This design was run with modified .lib files in place of the original ASAP7 PDK's. Gate delays, capacitances and power were changed (see the excerpt below), so these are not the results of the original ASAP7. The PDK's .lef, .gds and wire RC files are unchanged.

--- src/rtl/clk_div_pkg.sv ---
// Shared constants and channel state type for the divided-clock bank.
package clk_div_pkg;

    localparam int unsigned DIV_MIN = 2;
    localparam int unsigned DEF_NCH = 4;
    localparam int unsigned DEF_CW  = 8;

    typedef enum logic {
        STOPPED = 1'b0,
        RUN     = 1'b1
    } chan_state_e;

endpackage

--- src/rtl/clk_div_chan.sv ---
// One divider channel: active/pending config, period counter, registered outputs.
module clk_div_chan
    import clk_div_pkg::*;
#(
    parameter int unsigned CW = DEF_CW
) (
    input  logic          clk,
    input  logic          w_reset,
    input  logic          we_i,
    input  logic [CW-1:0] div_i,
    input  logic          en_i,
    input  logic          sync_i,
    output logic          clk_out_o,
    output logic          tick_o,
    output logic          pend_o
);

    localparam logic [CW-1:0] DIV_MIN_W = CW'(DIV_MIN);
    localparam logic [CW-1:0] ONE_W     = CW'(1);

    chan_state_e   state_q, state_d;
    logic [CW-1:0] cnt_q, cnt_d;
    logic [CW-1:0] act_div_q, act_div_d;
    logic          act_en_q, act_en_d;
    logic [CW-1:0] pend_div_q, pend_div_d;
    logic          pend_en_q, pend_en_d;
    logic          pend_q, pend_d;
    logic          clk_out_q, clk_out_d;
    logic          tick_q, tick_d;

    logic [CW:0]   half_w;
    logic          last_w;
    logic          apply_w;

    // High phase length (N+1)/2, one bit wider so N = 2^CW-1 cannot overflow.
    assign half_w = ({1'b0, act_div_q} + (CW+1)'(1)) >> 1;
    assign last_w = (cnt_q == (act_div_q - ONE_W));

    // Next-state: count, period-boundary/sync apply, pending capture, output decode.
    always_comb begin
        state_d    = state_q;
        cnt_d      = cnt_q;
        act_div_d  = act_div_q;
        act_en_d   = act_en_q;
        pend_div_d = pend_div_q;
        pend_en_d  = pend_en_q;
        pend_d     = pend_q;
        apply_w    = 1'b0;

        // Outputs are decoded from the current state and registered, so they
        // trail the counter by one cycle and never see inputs combinationally.
        clk_out_d = (state_q == RUN) && ({1'b0, cnt_q} < half_w);
        tick_d    = (state_q == RUN) && (cnt_q == '0);

        case (state_q)
            RUN: begin
                if (sync_i || last_w) begin
                    cnt_d   = '0;
                    apply_w = pend_q;
                end else begin
                    cnt_d = cnt_q + ONE_W;
                end
            end
            default: begin
                cnt_d   = '0;
                apply_w = pend_q;
            end
        endcase

        // Apply uses the pending value held before this edge; a write on the
        // same edge then refills pending below.
        if (apply_w) begin
            act_div_d = pend_div_q;
            act_en_d  = pend_en_q;
            pend_d    = 1'b0;
            cnt_d     = '0;
            state_d   = act_en_d ? RUN : STOPPED;
        end

        if (we_i) begin
            pend_div_d = (div_i < DIV_MIN_W) ? DIV_MIN_W : div_i;
            pend_en_d  = en_i;
            pend_d     = 1'b1;
        end
    end

    // State and output registers with synchronous active-high reset.
    always_ff @(posedge clk) begin
        if (w_reset) begin
            state_q    <= STOPPED;
            cnt_q      <= '0;
            act_div_q  <= DIV_MIN_W;
            act_en_q   <= 1'b0;
            pend_div_q <= DIV_MIN_W;
            pend_en_q  <= 1'b0;
            pend_q     <= 1'b0;
            clk_out_q  <= 1'b0;
            tick_q     <= 1'b0;
        end else begin
            state_q    <= state_d;
            cnt_q      <= cnt_d;
            act_div_q  <= act_div_d;
            act_en_q   <= act_en_d;
            pend_div_q <= pend_div_d;
            pend_en_q  <= pend_en_d;
            pend_q     <= pend_d;
            clk_out_q  <= clk_out_d;
            tick_q     <= tick_d;
        end
    end

    assign clk_out_o = clk_out_q;
    assign tick_o    = tick_q;
    assign pend_o    = pend_q;

endmodule

--- src/rtl/clk_div_bank.sv ---
// Bank of NCH independent clock dividers; this level only decodes config writes.
module clk_div_bank
    import clk_div_pkg::*;
#(
    parameter  int unsigned NCH = DEF_NCH,
    parameter  int unsigned CW  = DEF_CW,
    localparam int unsigned CHW = (NCH > 1) ? $clog2(NCH) : 1
) (
    input  logic           clk,
    input  logic           w_reset,
    input  logic           cfg_we,
    input  logic [CHW-1:0] cfg_ch,
    input  logic [CW-1:0]  cfg_div,
    input  logic           cfg_en,
    input  logic           sync,
    output logic [NCH-1:0] clk_out,
    output logic [NCH-1:0] tick,
    output logic [NCH-1:0] pend
);

    // Indices >= NCH match no channel, so such writes fall away here.
    for (genvar i = 0; i < NCH; i++) begin : g_chan
        logic we_w;
        assign we_w = cfg_we && (cfg_ch == CHW'(i));

        clk_div_chan #(
            .CW (CW)
        ) u_chan (
            .clk       (clk),
            .w_reset   (w_reset),
            .we_i      (we_w),
            .div_i     (cfg_div),
            .en_i      (cfg_en),
            .sync_i    (sync),
            .clk_out_o (clk_out[i]),
            .tick_o    (tick[i]),
            .pend_o    (pend[i])
        );
    end

endmodule

--- config.mk ---
export PLATFORM = asap7
export DESIGN_NAME = clk_div_bank
export DESIGN_NICKNAME = d
export VERILOG_FILES = /design/src/rtl/clk_div_pkg.sv /design/src/rtl/clk_div_chan.sv /design/src/rtl/clk_div_bank.sv
export SDC_FILE = /design/constraint.sdc
export NUM_CORES = 1
export LEC_CHECK = 0
export BUFFER_PORTS_ARGS = -buffer_cell BUFx2_ASAP7_75t_R
export CORE_AREA = 3 3 16.8 17
export CORNER = TC
export CTS_BUF_LIST = BUFx16f_ASAP7_75t_R
export CTS_CLUSTER_DIAMETER = 30
export CTS_CLUSTER_SIZE = 14
export DETAILED_ROUTE_END_ITERATION = 7
export DIE_AREA = 0 0 19.8 20
export PLACE_DENSITY = 0.78
export SYNTH_ARGS = -nofsm -noshare
export SYNTH_HDL_FRONTEND = slang
export SYNTH_SLANG_ARGS = --single-unit
export TC_NLDM_LIB_FILES = /design/modified/asap7sc7p5t_AO_RVT_TT_nldm_211120.lib /design/modified/asap7sc7p5t_INVBUF_RVT_TT_nldm_220122.lib /design/modified/asap7sc7p5t_OA_RVT_TT_nldm_211120.lib /design/modified/asap7sc7p5t_SIMPLE_RVT_TT_nldm_211120.lib /design/modified/asap7sc7p5t_SEQ_RVT_TT_nldm_220123.lib
--- constraint.sdc ---
# times in ps, capacitances in fF
create_clock -name clk -period 1010 [get_ports clk]
set_clock_uncertainty 10 [all_clocks]
set_input_delay 101 -clock clk [delete_from_list [all_inputs] [get_ports clk]]
set_output_delay 101 -clock clk [all_outputs]
set_load 1 [all_outputs]
--- asap7_excerpts/config.mk ---
# Some lines of asap7/config.mk
# The design's config.mk overrides what is set with ?=.
export DONT_USE_CELLS          = *x1p*_ASAP7* *xp*_ASAP7*
export DONT_USE_CELLS          += SDF* ICG*
export PLACE_DENSITY ?= 0.60
export MIN_ROUTING_LAYER       ?= M2
export MIN_CLK_ROUTING_LAYER   ?= M4
export MAX_ROUTING_LAYER       ?= M7
--- asap7_excerpts/tech.lef ---
# Some lines of asap7/lef/asap7_tech_1x_201209.lef
LAYER M1
  TYPE ROUTING ;
  DIRECTION VERTICAL ;
  PITCH 0.036 ;
  WIDTH 0.018 ;
END M1
LAYER M2
  TYPE ROUTING ;
  DIRECTION HORIZONTAL ;
  WIDTH 0.018 ;
  PITCH 0.045 0.036 ;
END M2
LAYER M3
  TYPE ROUTING ;
  DIRECTION VERTICAL ;
  PITCH 0.036 ;
  WIDTH 0.018 ;
END M3
LAYER M4
  TYPE ROUTING ;
  DIRECTION HORIZONTAL ;
  PITCH 0.048 ;
  WIDTH 0.024 ;
END M4
LAYER M5
  TYPE ROUTING ;
  DIRECTION VERTICAL ;
  PITCH 0.048 ;
  WIDTH 0.024 ;
END M5
LAYER M6
  TYPE ROUTING ;
  DIRECTION HORIZONTAL ;
  PITCH 0.064 ;
  WIDTH 0.032 ;
END M6
LAYER M7
  TYPE ROUTING ;
  DIRECTION VERTICAL ;
  PITCH 0.064 ;
  WIDTH 0.032 ;
  TYPE ROUTING ;
  DIRECTION VERTICAL ;
END M7
# Some lines of asap7/lef/asap7sc7p5t_28_R_1x_220121a.lef
SITE asap7sc7p5t
  CLASS CORE ;
  SIZE 0.054 BY 0.270 ;
END asap7sc7p5t
--- asap7_excerpts/setRC.tcl ---
# Some lines of asap7/setRC.tcl
# kohm/um and fF/um, for estimates until the routed wires are extracted.
set_layer_rc -layer M2 -resistance 4.62311E-02 -capacitance 1.84542E-01
set_layer_rc -layer M3 -resistance 3.63251E-02 -capacitance 1.53955E-01
set_layer_rc -layer M4 -resistance 2.03083E-02 -capacitance 1.89434E-01
set_layer_rc -layer M5 -resistance 1.93005E-02 -capacitance 1.71593E-01
set_layer_rc -layer M6 -resistance 1.18619E-02 -capacitance 1.76146E-01
set_layer_rc -layer M7 -resistance 1.25311E-02 -capacitance 1.47030E-01
set_wire_rc -signal -resistance 3.23151E-02 -capacitance 1.73323E-01
set_wire_rc -clock -resistance 5.13971E-02 -capacitance 1.44549E-01
--- asap7_excerpts/modified/cells.lib ---
/* Modified .lib (not the original ASAP7 values) */
/* Excerpt of the modified library that the flow read. It holds, for a selection of cell families,
   the type with the most instances after synthesis. Some cells of the worst setup path after
   synthesis are included. Some of that path's arcs have their delay table, with only the index
   points near the path's slews and loads. The other tables are samples, cut to their first index
   points. Units and nominal conditions, the same in each file, are given once. Everything else is
   left out. */
/* /design/modified/asap7sc7p5t_AO_RVT_TT_nldm_211120.lib (modified) */
library (asap7sc7p5t_AO_RVT_TT_nldm_211120) {
  delay_model : table_lookup;
  capacitive_load_unit (1,ff);
  leakage_power_unit : "1pW";
  time_unit : "1ps";
  voltage_unit : "1V";
  nom_voltage : 0.7;
  lu_table_template (delay_template_7x7_x1) {
    variable_1 : input_net_transition;
    variable_2 : total_output_net_capacitance;
  }
  cell (AO21x1_ASAP7_75t_R) {
    area : 0.08748;
    leakage_power () {
      value : 288.773;
    }
    pin (Y) {
      direction : output;
      function : "(A1 * A2) + (B)";
    }
    pin (A1) {
      direction : input;
      capacitance : 0.366977;
    }
    pin (A2) {
      direction : input;
      capacitance : 0.376213;
    }
    pin (B) {
      direction : input;
      capacitance : 0.376686;
    }
  }
  cell (AOI21x1_ASAP7_75t_R) {
    area : 0.11664;
    pin (Y) {
      direction : output;
      function : "(!A1 * !B) + (!A2 * !B)";
      timing () {
        related_pin : "A1";
        timing_sense : negative_unate;
        timing_type : combinational;
        cell_rise (delay_template_7x7_x1) {
          index_1 ("10, 20, 40");
          index_2 ("2.88, 5.76");
          values ( \
            "24.0735, 37.8226", \
            "27.154, 41.0347", \
            "33.0205, 47.2841" \
          );
        }
      }
    }
    pin (A1) {
      direction : input;
      capacitance : 0.734263;
    }
    pin (A2) {
      direction : input;
      capacitance : 0.635771;
    }
    pin (B) {
      direction : input;
      capacitance : 0.748684;
    }
  }
}
/* /design/modified/asap7sc7p5t_INVBUF_RVT_TT_nldm_220122.lib (modified) */
library (asap7sc7p5t_INVBUF_RVT_TT_nldm_211120) {
  lu_table_template (delay_template_7x7_x1) {
    variable_1 : input_net_transition;
    variable_2 : total_output_net_capacitance;
  }
  power_lut_template (power_template_7x7_x1) {
    variable_1 : input_transition_time;
    variable_2 : total_output_net_capacitance;
  }
  cell (BUFx2_ASAP7_75t_R) {
    area : 0.0729;
    leakage_power () {
      value : 364.257;
    }
    pin (Y) {
      direction : output;
      function : "A";
      internal_power () {
        related_pin : "A";
        rise_power (power_template_7x7_x1) {
          index_1 ("5, 10");
          index_2 ("1.44, 2.88");
          values ( \
            "0.326731, 0.342356", \
            "0.319878, 0.334206" \
          );
        }
      }
    }
    pin (A) {
      direction : input;
      capacitance : 0.36331;
    }
  }
  cell (BUFx6f_ASAP7_75t_R) {
    area : 0.1458;
    pin (Y) {
      direction : output;
      function : "A";
      timing () {
        related_pin : "A";
        timing_sense : positive_unate;
        timing_type : combinational;
        cell_rise (delay_template_7x7_x1) {
          index_1 ("10, 20, 40, 80");
          index_2 ("2.88, 5.76");
          values ( \
            "27.5854, 31.6452", \
            "33.1388, 37.1821", \
            "41.5133, 45.6804", \
            "52.9323, 57.2949" \
          );
        }
        cell_fall (delay_template_7x7_x1) {
          index_1 ("20, 40");
          index_2 ("5.76, 11.52");
          values ( \
            "39.4446, 45.7745", \
            "49.7319, 56.2817" \
          );
        }
      }
    }
    pin (A) {
      direction : input;
      capacitance : 0.817952;
    }
  }
  cell (INVx1_ASAP7_75t_R) {
    area : 0.04374;
    leakage_power () {
      value : 72.1339;
    }
    pin (Y) {
      direction : output;
      function : "!A";
      timing () {
        related_pin : "A";
        timing_sense : negative_unate;
        timing_type : combinational;
        cell_rise (delay_template_7x7_x1) {
          index_1 ("5, 10");
          index_2 ("0.72, 1.44");
          values ( \
            "8.08137, 11.5143", \
            "10.1783, 13.5906" \
          );
        }
      }
    }
    pin (A) {
      direction : input;
      capacitance : 0.471145;
    }
  }
}
/* /design/modified/asap7sc7p5t_OA_RVT_TT_nldm_211120.lib (modified) */
library (asap7sc7p5t_OA_RVT_TT_nldm_211120) {
  lu_table_template (delay_template_7x7_x1) {
    variable_1 : input_net_transition;
    variable_2 : total_output_net_capacitance;
  }
  power_lut_template (power_template_7x7_x1) {
    variable_1 : input_transition_time;
    variable_2 : total_output_net_capacitance;
  }
  cell (OA211x2_ASAP7_75t_R) {
    area : 0.11664;
    leakage_power () {
      value : 348.581;
    }
    pin (Y) {
      direction : output;
      function : "(A1 * B * C) + (A2 * B * C)";
      timing () {
        related_pin : "A2";
        timing_sense : positive_unate;
        timing_type : combinational;
        cell_rise (delay_template_7x7_x1) {
          index_1 ("40, 80, 160");
          index_2 ("1.44, 2.88");
          values ( \
            "61.6022, 68.7177", \
            "75.036, 82.3861", \
            "93.0934, 100.695" \
          );
        }
      }
      internal_power () {
        related_pin : "C";
        when : "(!A1 * A2 * B)";
        rise_power (power_template_7x7_x1) {
          index_1 ("5, 10, 20");
          index_2 ("1.44, 2.88");
          values ( \
            "0.246309, 0.254399", \
            "0.243729, 0.252002", \
            "0.241892, 0.24953" \
          );
        }
      }
    }
    pin (A1) {
      direction : input;
      capacitance : 0.434402;
    }
    pin (A2) {
      direction : input;
      capacitance : 0.460048;
    }
    pin (B) {
      direction : input;
      capacitance : 0.350493;
    }
    pin (C) {
      direction : input;
      capacitance : 0.359964;
    }
  }
  cell (OA31x2_ASAP7_75t_R) {
    area : 0.2187;
    pin (Y) {
      direction : output;
      function : "(A1 * B1) + (A2 * B1) + (A3 * B1)";
      timing () {
        related_pin : "A1";
        timing_sense : positive_unate;
        timing_type : combinational;
        cell_fall (delay_template_7x7_x1) {
          index_1 ("20, 40");
          index_2 ("1.44, 2.88");
          values ( \
            "47.7027, 53.8141", \
            "53.6459, 59.8827" \
          );
        }
      }
    }
    pin (A1) {
      direction : input;
      capacitance : 0.784763;
    }
    pin (A2) {
      direction : input;
      capacitance : 0.788822;
    }
    pin (A3) {
      direction : input;
      capacitance : 0.94664;
    }
    pin (B1) {
      direction : input;
      capacitance : 0.446602;
    }
  }
}
/* /design/modified/asap7sc7p5t_SIMPLE_RVT_TT_nldm_211120.lib (modified) */
library (asap7sc7p5t_SIMPLE_RVT_TT_nldm_211120) {
  lu_table_template (delay_template_7x7_x1) {
    variable_1 : input_net_transition;
    variable_2 : total_output_net_capacitance;
  }
  cell (AND3x1_ASAP7_75t_R) {
    area : 0.08748;
    leakage_power () {
      value : 283.136;
    }
    pin (Y) {
      direction : output;
      function : "(A * B * C)";
      timing () {
        related_pin : "A";
        timing_sense : positive_unate;
        timing_type : combinational;
        cell_rise (delay_template_7x7_x1) {
          index_1 ("5, 10");
          index_2 ("0.72, 1.44");
          values ( \
            "26.5029, 31.0796", \
            "28.0708, 32.7047" \
          );
        }
      }
    }
    pin (A) {
      direction : input;
      capacitance : 0.424624;
    }
    pin (B) {
      direction : input;
      capacitance : 0.398171;
    }
    pin (C) {
      direction : input;
      capacitance : 0.397649;
    }
  }
  cell (MAJx2_ASAP7_75t_R) {
    area : 0.13122;
    leakage_power () {
      value : 523.065;
    }
    pin (Y) {
      direction : output;
      function : "(A * B) + (A * C) + (B * C)";
      timing () {
        related_pin : "A";
        timing_sense : positive_unate;
        timing_type : combinational;
        cell_rise (delay_template_7x7_x1) {
          index_1 ("5, 10");
          index_2 ("1.44, 2.88");
          values ( \
            "30.5291, 35.9464", \
            "32.6073, 38.0138" \
          );
        }
      }
    }
    pin (A) {
      direction : input;
      capacitance : 0.400404;
    }
    pin (B) {
      direction : input;
      capacitance : 0.755566;
    }
    pin (C) {
      direction : input;
      capacitance : 0.642537;
    }
  }
  cell (NAND2x1_ASAP7_75t_R) {
    area : 0.08748;
    leakage_power () {
      value : 127.73;
    }
    pin (Y) {
      direction : output;
      function : "(!A) + (!B)";
      timing () {
        related_pin : "A";
        timing_sense : negative_unate;
        timing_type : combinational;
        cell_rise (delay_template_7x7_x1) {
          index_1 ("5, 10, 20");
          index_2 ("0.72, 1.44, 2.88");
          values ( \
            "14.8393, 19.0781, 27.3456", \
            "17.2923, 21.6702, 29.9102", \
            "22.5235, 26.8189, 35.161" \
          );
        }
      }
    }
    pin (A) {
      direction : input;
      capacitance : 0.663423;
    }
    pin (B) {
      direction : input;
      capacitance : 0.663522;
    }
  }
  cell (NOR2x1_ASAP7_75t_R) {
    area : 0.08748;
    leakage_power () {
      value : 119.812;
    }
    pin (Y) {
      direction : output;
      function : "(!A * !B)";
      timing () {
        related_pin : "A";
        timing_sense : negative_unate;
        timing_type : combinational;
        cell_rise (delay_template_7x7_x1) {
          index_1 ("5, 10, 20");
          index_2 ("0.72, 1.44, 2.88");
          values ( \
            "13.8642, 18.0554, 26.312", \
            "16.1104, 20.3346, 28.6341", \
            "19.6766, 24.377, 32.7211" \
          );
        }
      }
    }
    pin (A) {
      direction : input;
      capacitance : 0.961306;
    }
    pin (B) {
      direction : input;
      capacitance : 0.976493;
    }
  }
  cell (OR3x1_ASAP7_75t_R) {
    area : 0.08748;
    leakage_power () {
      value : 226.221;
    }
    pin (Y) {
      direction : output;
      function : "(A) + (B) + (C)";
      timing () {
        related_pin : "A";
        timing_sense : positive_unate;
        timing_type : combinational;
        cell_rise (delay_template_7x7_x1) {
          index_1 ("5, 10, 20");
          index_2 ("0.72, 1.44, 2.88");
          values ( \
            "12.9056, 15.874, 21.5153", \
            "14.531, 17.4939, 23.144", \
            "17.3197, 20.2898, 25.9461" \
          );
        }
      }
    }
    pin (A) {
      direction : input;
      capacitance : 0.467292;
    }
    pin (B) {
      direction : input;
      capacitance : 0.436919;
    }
    pin (C) {
      direction : input;
      capacitance : 0.437145;
    }
  }
  cell (XNOR2x2_ASAP7_75t_R) {
    area : 0.16038;
    leakage_power () {
      value : 347.709;
    }
    pin (Y) {
      direction : output;
      function : "(A * B) + (!A * !B)";
      timing () {
        related_pin : "A";
        timing_sense : positive_unate;
        timing_type : combinational;
        when : "B";
        cell_rise (delay_template_7x7_x1) {
          index_1 ("5, 10");
          index_2 ("1.44, 2.88");
          values ( \
            "29.9411, 34.9941", \
            "31.5197, 36.5721" \
          );
        }
      }
    }
    pin (A) {
      direction : input;
      capacitance : 0.661405;
    }
    pin (B) {
      direction : input;
      capacitance : 0.639437;
    }
  }
}
/* /design/modified/asap7sc7p5t_SEQ_RVT_TT_nldm_220123.lib (modified) */
library (asap7sc7p5t_SEQ_RVT_TT_nldm_220123) {
  lu_table_template (delay_template_7x7) {
    variable_1 : input_net_transition;
    variable_2 : total_output_net_capacitance;
  }
  power_lut_template (passive_power_template_7x1) {
    variable_1 : input_transition_time;
  }
  cell (DFFHQNx1_ASAP7_75t_R) {
    area : 0.2916;
    leakage_power () {
      value : 321.632;
    }
    pin (QN) {
      direction : output;
      function : "IQN";
      timing () {
        related_pin : "CLK";
        timing_sense : non_unate;
        timing_type : rising_edge;
        cell_fall (delay_template_7x7) {
          index_1 ("5, 10");
          index_2 ("0.72, 1.44");
          values ( \
            "63.5551, 70.8807", \
            "65.9894, 73.3131" \
          );
        }
      }
    }
    pin (CLK) {
      direction : input;
      capacitance : 0.408273;
      internal_power () {
        when : "(!D * !QN)";
        fall_power (passive_power_template_7x1) {
          index_1 ("5, 10, 20");
          values ( \
            "0.946831, 0.941168, 0.931435" \
          );
        }
      }
    }
    pin (D) {
      direction : input;
      capacitance : 0.480587;
    }
    ff (IQN,IQNN) {
      clocked_on : "CLK";
      next_state : "!D";
    }
  }
}
(results with the modified .lib)
Yosys cells after proc, flatten, opt, wreduce, memory -nomap -nowiden
Cells that the tools add are included.
Operators by class
  add/sub/neg operators: 12
  reductions and logical operators: 29
  multiplexer cells: 21
  eq/ne operators: 7
  bitwise logic cells: 4
  order comparisons: 5
Operator list (number)
  adder 8 x 1 -> 9 bit (second input constant): 4
  adder 8 x 1 -> 8 bit (second input constant): 4
  equality test 8 bit: 4
  zero test 8 bit: 4
  < comparator 8 bit: 4
  subtractor 8 x 1 -> 8 bit (second input constant): 4
  2-to-1 mux 1 bit: 20
  OR reduction 4 bit: 4
  logical AND 1 bit: 12
  < comparator 8 x 2 -> 1 bit (second input constant): 1
  2-to-1 mux 8 bit: 1
  nonzero test 2 bit: 4
  equality test 2 bit (second input constant): 2
  logical OR 1 bit: 4
  inverter 1 bit: 4
  equality test 2 x 1 -> 1 bit (second input constant): 1
  zero test 2 bit: 1
Storage, ports and cells
  flip-flop bits (word level): 116
  output and inout bits: 12
  input bits: 15
  logic and storage cells: 110

Depth between registers and ports, before layout
  depth in word-level cells: 7
  mapped depth: 9
  depth with buffers taken out: 6

Hierarchy
Synthesis repeated with hierarchy kept, for this count alone.
Unflattened totals
  cells, all modules: 858
  area, all modules: 110.487 µm²
Modules (own cells, without submodules)
  clk_div_chan: area each 27.381 µm², cells each 212, sequential area each 8.456 µm², instances 4
  clk_div_bank: area each 0.962 µm², cells each 10, sequential area each 0.000 µm², instances 1

Worst setup path after synthesis
Ideal clock, no wire load.
  kind: register to register
  from: register g_chan[0].u_chan.act_div_q[0]
  to: register g_chan[0].u_chan.act_div_q[0]
  setup time: 26.4 ps
  period minus slack after synthesis: 495.4 ps
  required time: 973.6 ps
  path buffers: 3
  slack: 514.6 ps
  cell stages (with the launch flop): 9
  arrival: 458.9 ps
  cell sequence: DFFHQNx1 BUFx4f OA211x2 OA31x2 OA211x2 BUFx6f AOI21x1 OA211x2 BUFx6f
On the way
  longest elaborated chain between the ends: 5
RTL lines
  start: declaration: line clk_div_chan.sv:23  | logic [CW-1:0] act_div_q, act_div_d;
  start signal: assignment: line clk_div_chan.sv:102  | act_div_q <= act_div_d;
  subtractor 8 x 1 -> 8 bit: line clk_div_chan.sv:37  | assign last_w = (cnt_q == (act_div_q - ONE_W));
  equality test 8 bit: line clk_div_chan.sv:37
  logical OR 1 bit: line clk_div_chan.sv:57  | if (sync_i || last_w) begin
  2-to-1 mux 1 bit: line clk_div_chan.sv:57
  2-to-1 mux 1 bit: line clk_div_chan.sv:55  | case (state_q)
No other way between the ends.
A chain may end at the register's enable or synchronous reset.

Worst setup path after layout
  from: register g_chan[1].u_chan.act_div_q[1]
  to: register g_chan[1].u_chan.state_q
On the way
  longest elaborated chain between the ends: 5
RTL lines
  start: declaration: line clk_div_chan.sv:23
  start signal: assignment: line clk_div_chan.sv:102
  subtractor 8 x 1 -> 8 bit: line clk_div_chan.sv:37
  equality test 8 bit: line clk_div_chan.sv:37
  logical OR 1 bit: line clk_div_chan.sv:57
  2-to-1 mux 1 bit: line clk_div_chan.sv:57
  2-to-1 mux 1 bit: line clk_div_chan.sv:55
  end signal: assignment: line clk_div_chan.sv:100  | state_q <= state_d;
  end: declaration: line clk_div_chan.sv:21  | chan_state_e state_q, state_d;
No other way between the ends.

Use of the excerpt's cells after synthesis
Instances and area
  BUFx2: number 120, area 8.748 µm²
  DFFHQNx1: number 116, area 33.826 µm²
  OA211x2: number 80, area 9.331 µm²
  INVx1: number 77, area 3.368 µm²
  NAND2x1: number 61, area 5.336 µm²
  XNOR2x2: number 35, area 5.613 µm²
  AND3x1: number 32, area 2.799 µm²
  OR3x1: number 29, area 2.537 µm²
  AO21x1: number 28, area 2.449 µm²
  NOR2x1: number 18, area 1.575 µm²
  BUFx6f: number 11, area 1.604 µm²
  AOI21x1: number 11, area 1.283 µm²
  MAJx2: number 4, area 0.525 µm²
  OA31x2: number 3, area 0.656 µm²
  types not in the excerpt (26): number 246, area 31.347 µm²
  all cells: number 871, area 110.998 µm²

Slew, load and delay along the worst setup path after synthesis
Ideal clock, no wire load.
Launch
  kind: register to register
  launch clock arrival: 0.0 ps
Arc by arc
  DFFHQNx1: timing arc CLK -> QN, transitions rise -> fall, input slew 0.0 ps, fanout 2, load 1.01 fF, cell delay 64.1 ps
  BUFx4f: timing arc A -> Y, transitions fall -> fall, input slew 29.7 ps, fanout 10, load 4.77 fF, cell delay 47.0 ps
  OA211x2: timing arc B -> Y, transitions fall -> fall, input slew 22.2 ps, fanout 1, load 0.78 fF, cell delay 67.7 ps
  OA31x2: timing arc A1 -> Y, transitions fall -> fall, input slew 23.1 ps, fanout 1, load 0.35 fF, cell delay 44.0 ps
  OA211x2: timing arc C -> Y, transitions fall -> fall, input slew 16.7 ps, fanout 1, load 0.82 fF, cell delay 67.8 ps
  BUFx6f: timing arc A -> Y, transitions fall -> fall, input slew 23.3 ps, fanout 10, load 6.05 fF, cell delay 41.5 ps
  AOI21x1: timing arc A1 -> Y, transitions fall -> rise, input slew 19.9 ps, fanout 9, load 4.17 fF, cell delay 33.3 ps
  OA211x2: timing arc A2 -> Y, transitions rise -> rise, input slew 53.8 ps, fanout 1, load 0.82 fF, cell delay 63.1 ps
  BUFx6f: timing arc A -> Y, transitions rise -> rise, input slew 21.7 ps, fanout 1, load 0.48 fF, cell delay 30.5 ps
At the end point
  arrival: 458.9 ps
  required time: 973.6 ps
  slack: 514.6 ps

(results with the modified .lib)
==> results_dict.tcl <==
set metrics [dict create \
    status "finished clean" \
    cts_tree "done" \
    coreArea_um2 186 \
    postCtsSetupBuffers 0 \
    io_buffer_count 26 \
    cts_max_path_buffers 2 \
    cp-end-kind "flop" \
    setup-violations-final 0 \
    diodes 0 \
    num_io_pins 27 \
    routedLengthm2_um 706 \
    synth_nets 886 \
    wl_per_cell_um 2.05 \
    hold_viol 0 \
    die_area_um2 396 \
    rsz0062_at_grt "no" \
    synthToLayoutAreaGrowth_pct -0.959 \
    fill_cells 858 \
    p_total_uw 611 \
    final_common_cell "DFFHQNx1" \
    ir_drop_mv 2.64 \
    ys_types 40 \
    initial_utilization_pct 59.7 \
    setup-tns-final_ps 0 \
    cts_resized 0 \
    die_w_um 19.8 \
    crit_path_top_delay_cell "DFFHQNx1" \
    worst_ep_required_time_ps 1069 \
    final_cells 861 \
    wl_m3_um 884 \
    gp_congestion 0.534 \
    detailed_place_hpwl_um 1270 \
    cts_root_buffer "BUFx16f" \
    synth_area_um2 111 \
    layout_common_cells "116 x DFFHQNx1, 80 x OA211x2, 77 x INVx1, 61 x NAND2x1, 35 x XNOR2x2" \
    hold_class "input port to flop" \
    min_period_ps 543 \
    grt_start_max_net_pins 70 \
    cp-start-kind "flop" \
    place_inst 829 \
    drtIter0Drc 240 \
    slew_viol_final 0 \
    wl_m4_um 151 \
    yosysWarnings 1 \
    fin_nets 763 \
    grt_pass1_wl_um 2900 \
    p_leak_uw 0.214 \
    avgSynthCellArea_um2 0.127 \
    relSlewSlack_pct 31.6 \
    post-route-period-util_pct 53.8 \
    htreeDepth 4 \
    final_util_pct 59.1 \
    tritoncts.num_buffers 17 \
    routed_wl_um 1770 \
    grt_overflow_total 0 \
    fp.dieH_um 20 \
    cap_violations 0 \
    clk_pin_slew_ps 19 \
    firstDrtPassIters 4 \
    postRouteAntennaNets 0 \
    ctsHoldBuffers 0 \
    critPathKind "flop to flop" \
    cts.sinks 116 \
    max_freq_ghz 1.84 \
    grt_pass1_vias 6237 \
    cpPeakStageDelay_ps 116 \
    rows 50 \
    drcViolationCount 0 \
    worst_pin_slew_ps 219 \
    yosysSeqAreaShare_pct 30.5 \
    drive_above_1_share_pct 40.7 \
    critPathArrivalTime_ps 602 \
    num_vias 6609 \
    clk_latency_ps 93 \
    grt_util_all_layers_pct 5.37 \
    maxUsedRoutingLayer "M5" \
    powerDensity_nw_per_um2 5550 \
    worstPathMaxFanout 10 \
    crit_top_cell "OAI21x1" \
    cp_cell_sequence "AND5x2 -> AOI21x1 -> OAI21x1 -> AOI211x1 -> OAI21x1 -> OA211x2" \
    routed_via_density 7.68 \
    synthCells 871 \
    ys_ff_latch 116 \
]
## critical path, delay by kind of cell, from the launching register on
kind / cells / cell delay (ps)
AND/OR/NAND/NOR: 1 / 71
AO/OA/AOI/OAI: 5 / 320
flip-flops: 1 / 116
## Yosys cell counts (all sizes together)
master	n	area share, %
AOI211	12	1.9
AOI22	1	0.13
INV	80	3.2
NAND3	1	0.14
OA211	80	8.4
AO21	28	2.2
AOI21	11	1.2
OAI21	15	1.6
AO222	1	0.16
OR4	6	0.55
AO31	1	0.21
AO211	24	5.0
XNOR2	36	5.2
NOR3	4	0.58
MAJ	4	0.47
OR2	27	2.1
OA22	4	0.53
NAND2	61	4.8
AO32	3	0.32
AND4	11	1.0
BUF	168	12
OR3	29	2.3
AND2	29	2.3
NOR2	18	1.4
AO22	8	0.95
DFFHQN	116	30
OA31	3	0.59
AND5	13	1.8
OR5	4	0.42
AO221	2	0.26
OAI22	1	0.13
OA21	16	1.5
XOR2	22	3.2
AND3	32	2.5
## worst paths after layout
check | depth (start not counted) | start | endpoint | slack, ps
max reg2reg | 6 | g_chan[1].u_chan.act_div_q[1] | g_chan[1].u_chan.state_q | 467
min reg2reg | 2 | g_chan[3].u_chan.pend_div_q[1] | g_chan[3].u_chan.pend_div_q[1] | 82
min | 2 | w_reset | g_chan[1].u_chan.act_div_q[4] | 68
max | 6 | g_chan[1].u_chan.act_div_q[1] | g_chan[1].u_chan.state_q | 467
## cell type report
type / instances / area [um^2] / share of cell area (%)
Clock inverter: 10 / 0.875 / 0.796
Tap cell: 100 / 2.92 / 2.65
Clock buffer: 22 / 7.06 / 6.42
Multi-Input combinational cell: 507 / 59.8 / 54.4
Timing Repair Buffer: 26 / 1.90 / 1.72
Inverter: 80 / 3.56 / 3.24
Sequential cell: 116 / 33.8 / 30.8
## sequential cells by signal (all words and copies together), names as in the netlist
signal,cells
g_chan.u_chan.cnt_q,32
g_chan.u_chan.act_div_q,32
g_chan.u_chan.clk_out_o,4
g_chan.u_chan.state_q,4
g_chan.u_chan.pend_o,4
g_chan.u_chan.pend_div_q,32
g_chan.u_chan.pend_en_q,4
g_chan.u_chan.tick_o,4
## stage by stage
step                hold WS (ps)  cell area [um^2]  worst slack, ps
global placement            78.7               102              495
CTS                         65.5               110              470
floorplan                   74.7               111              515
finish                      67.9               110              467
detailed placement          81.8               102              476
global route                69.1               110              447
## per-layer routing
metal	GRT usage [%]	vias up
M5	1.19	0
M3	10.8	272
M4	1.95	30
M2	12.0	3666
M1	-	2641
M6	0	0
M7	0	-
## cell families after synthesis
kind of cell    share of synthesized area, %
flops                                   30.5
buf+inv                                 15.6
simple gates                            20.0
xor+xnor                                8.39
fa+ha+maj                              0.473
compound gates                          25.0
## power breakdown
part	internal [uW]	total [uW]	switching, uW
Sequential	233	237	3.47
Clock	283	342	58.9
Combinational	20.9	32.4	11.4
Total	537	611	73.8
Power figures use the tool's default switching activity.
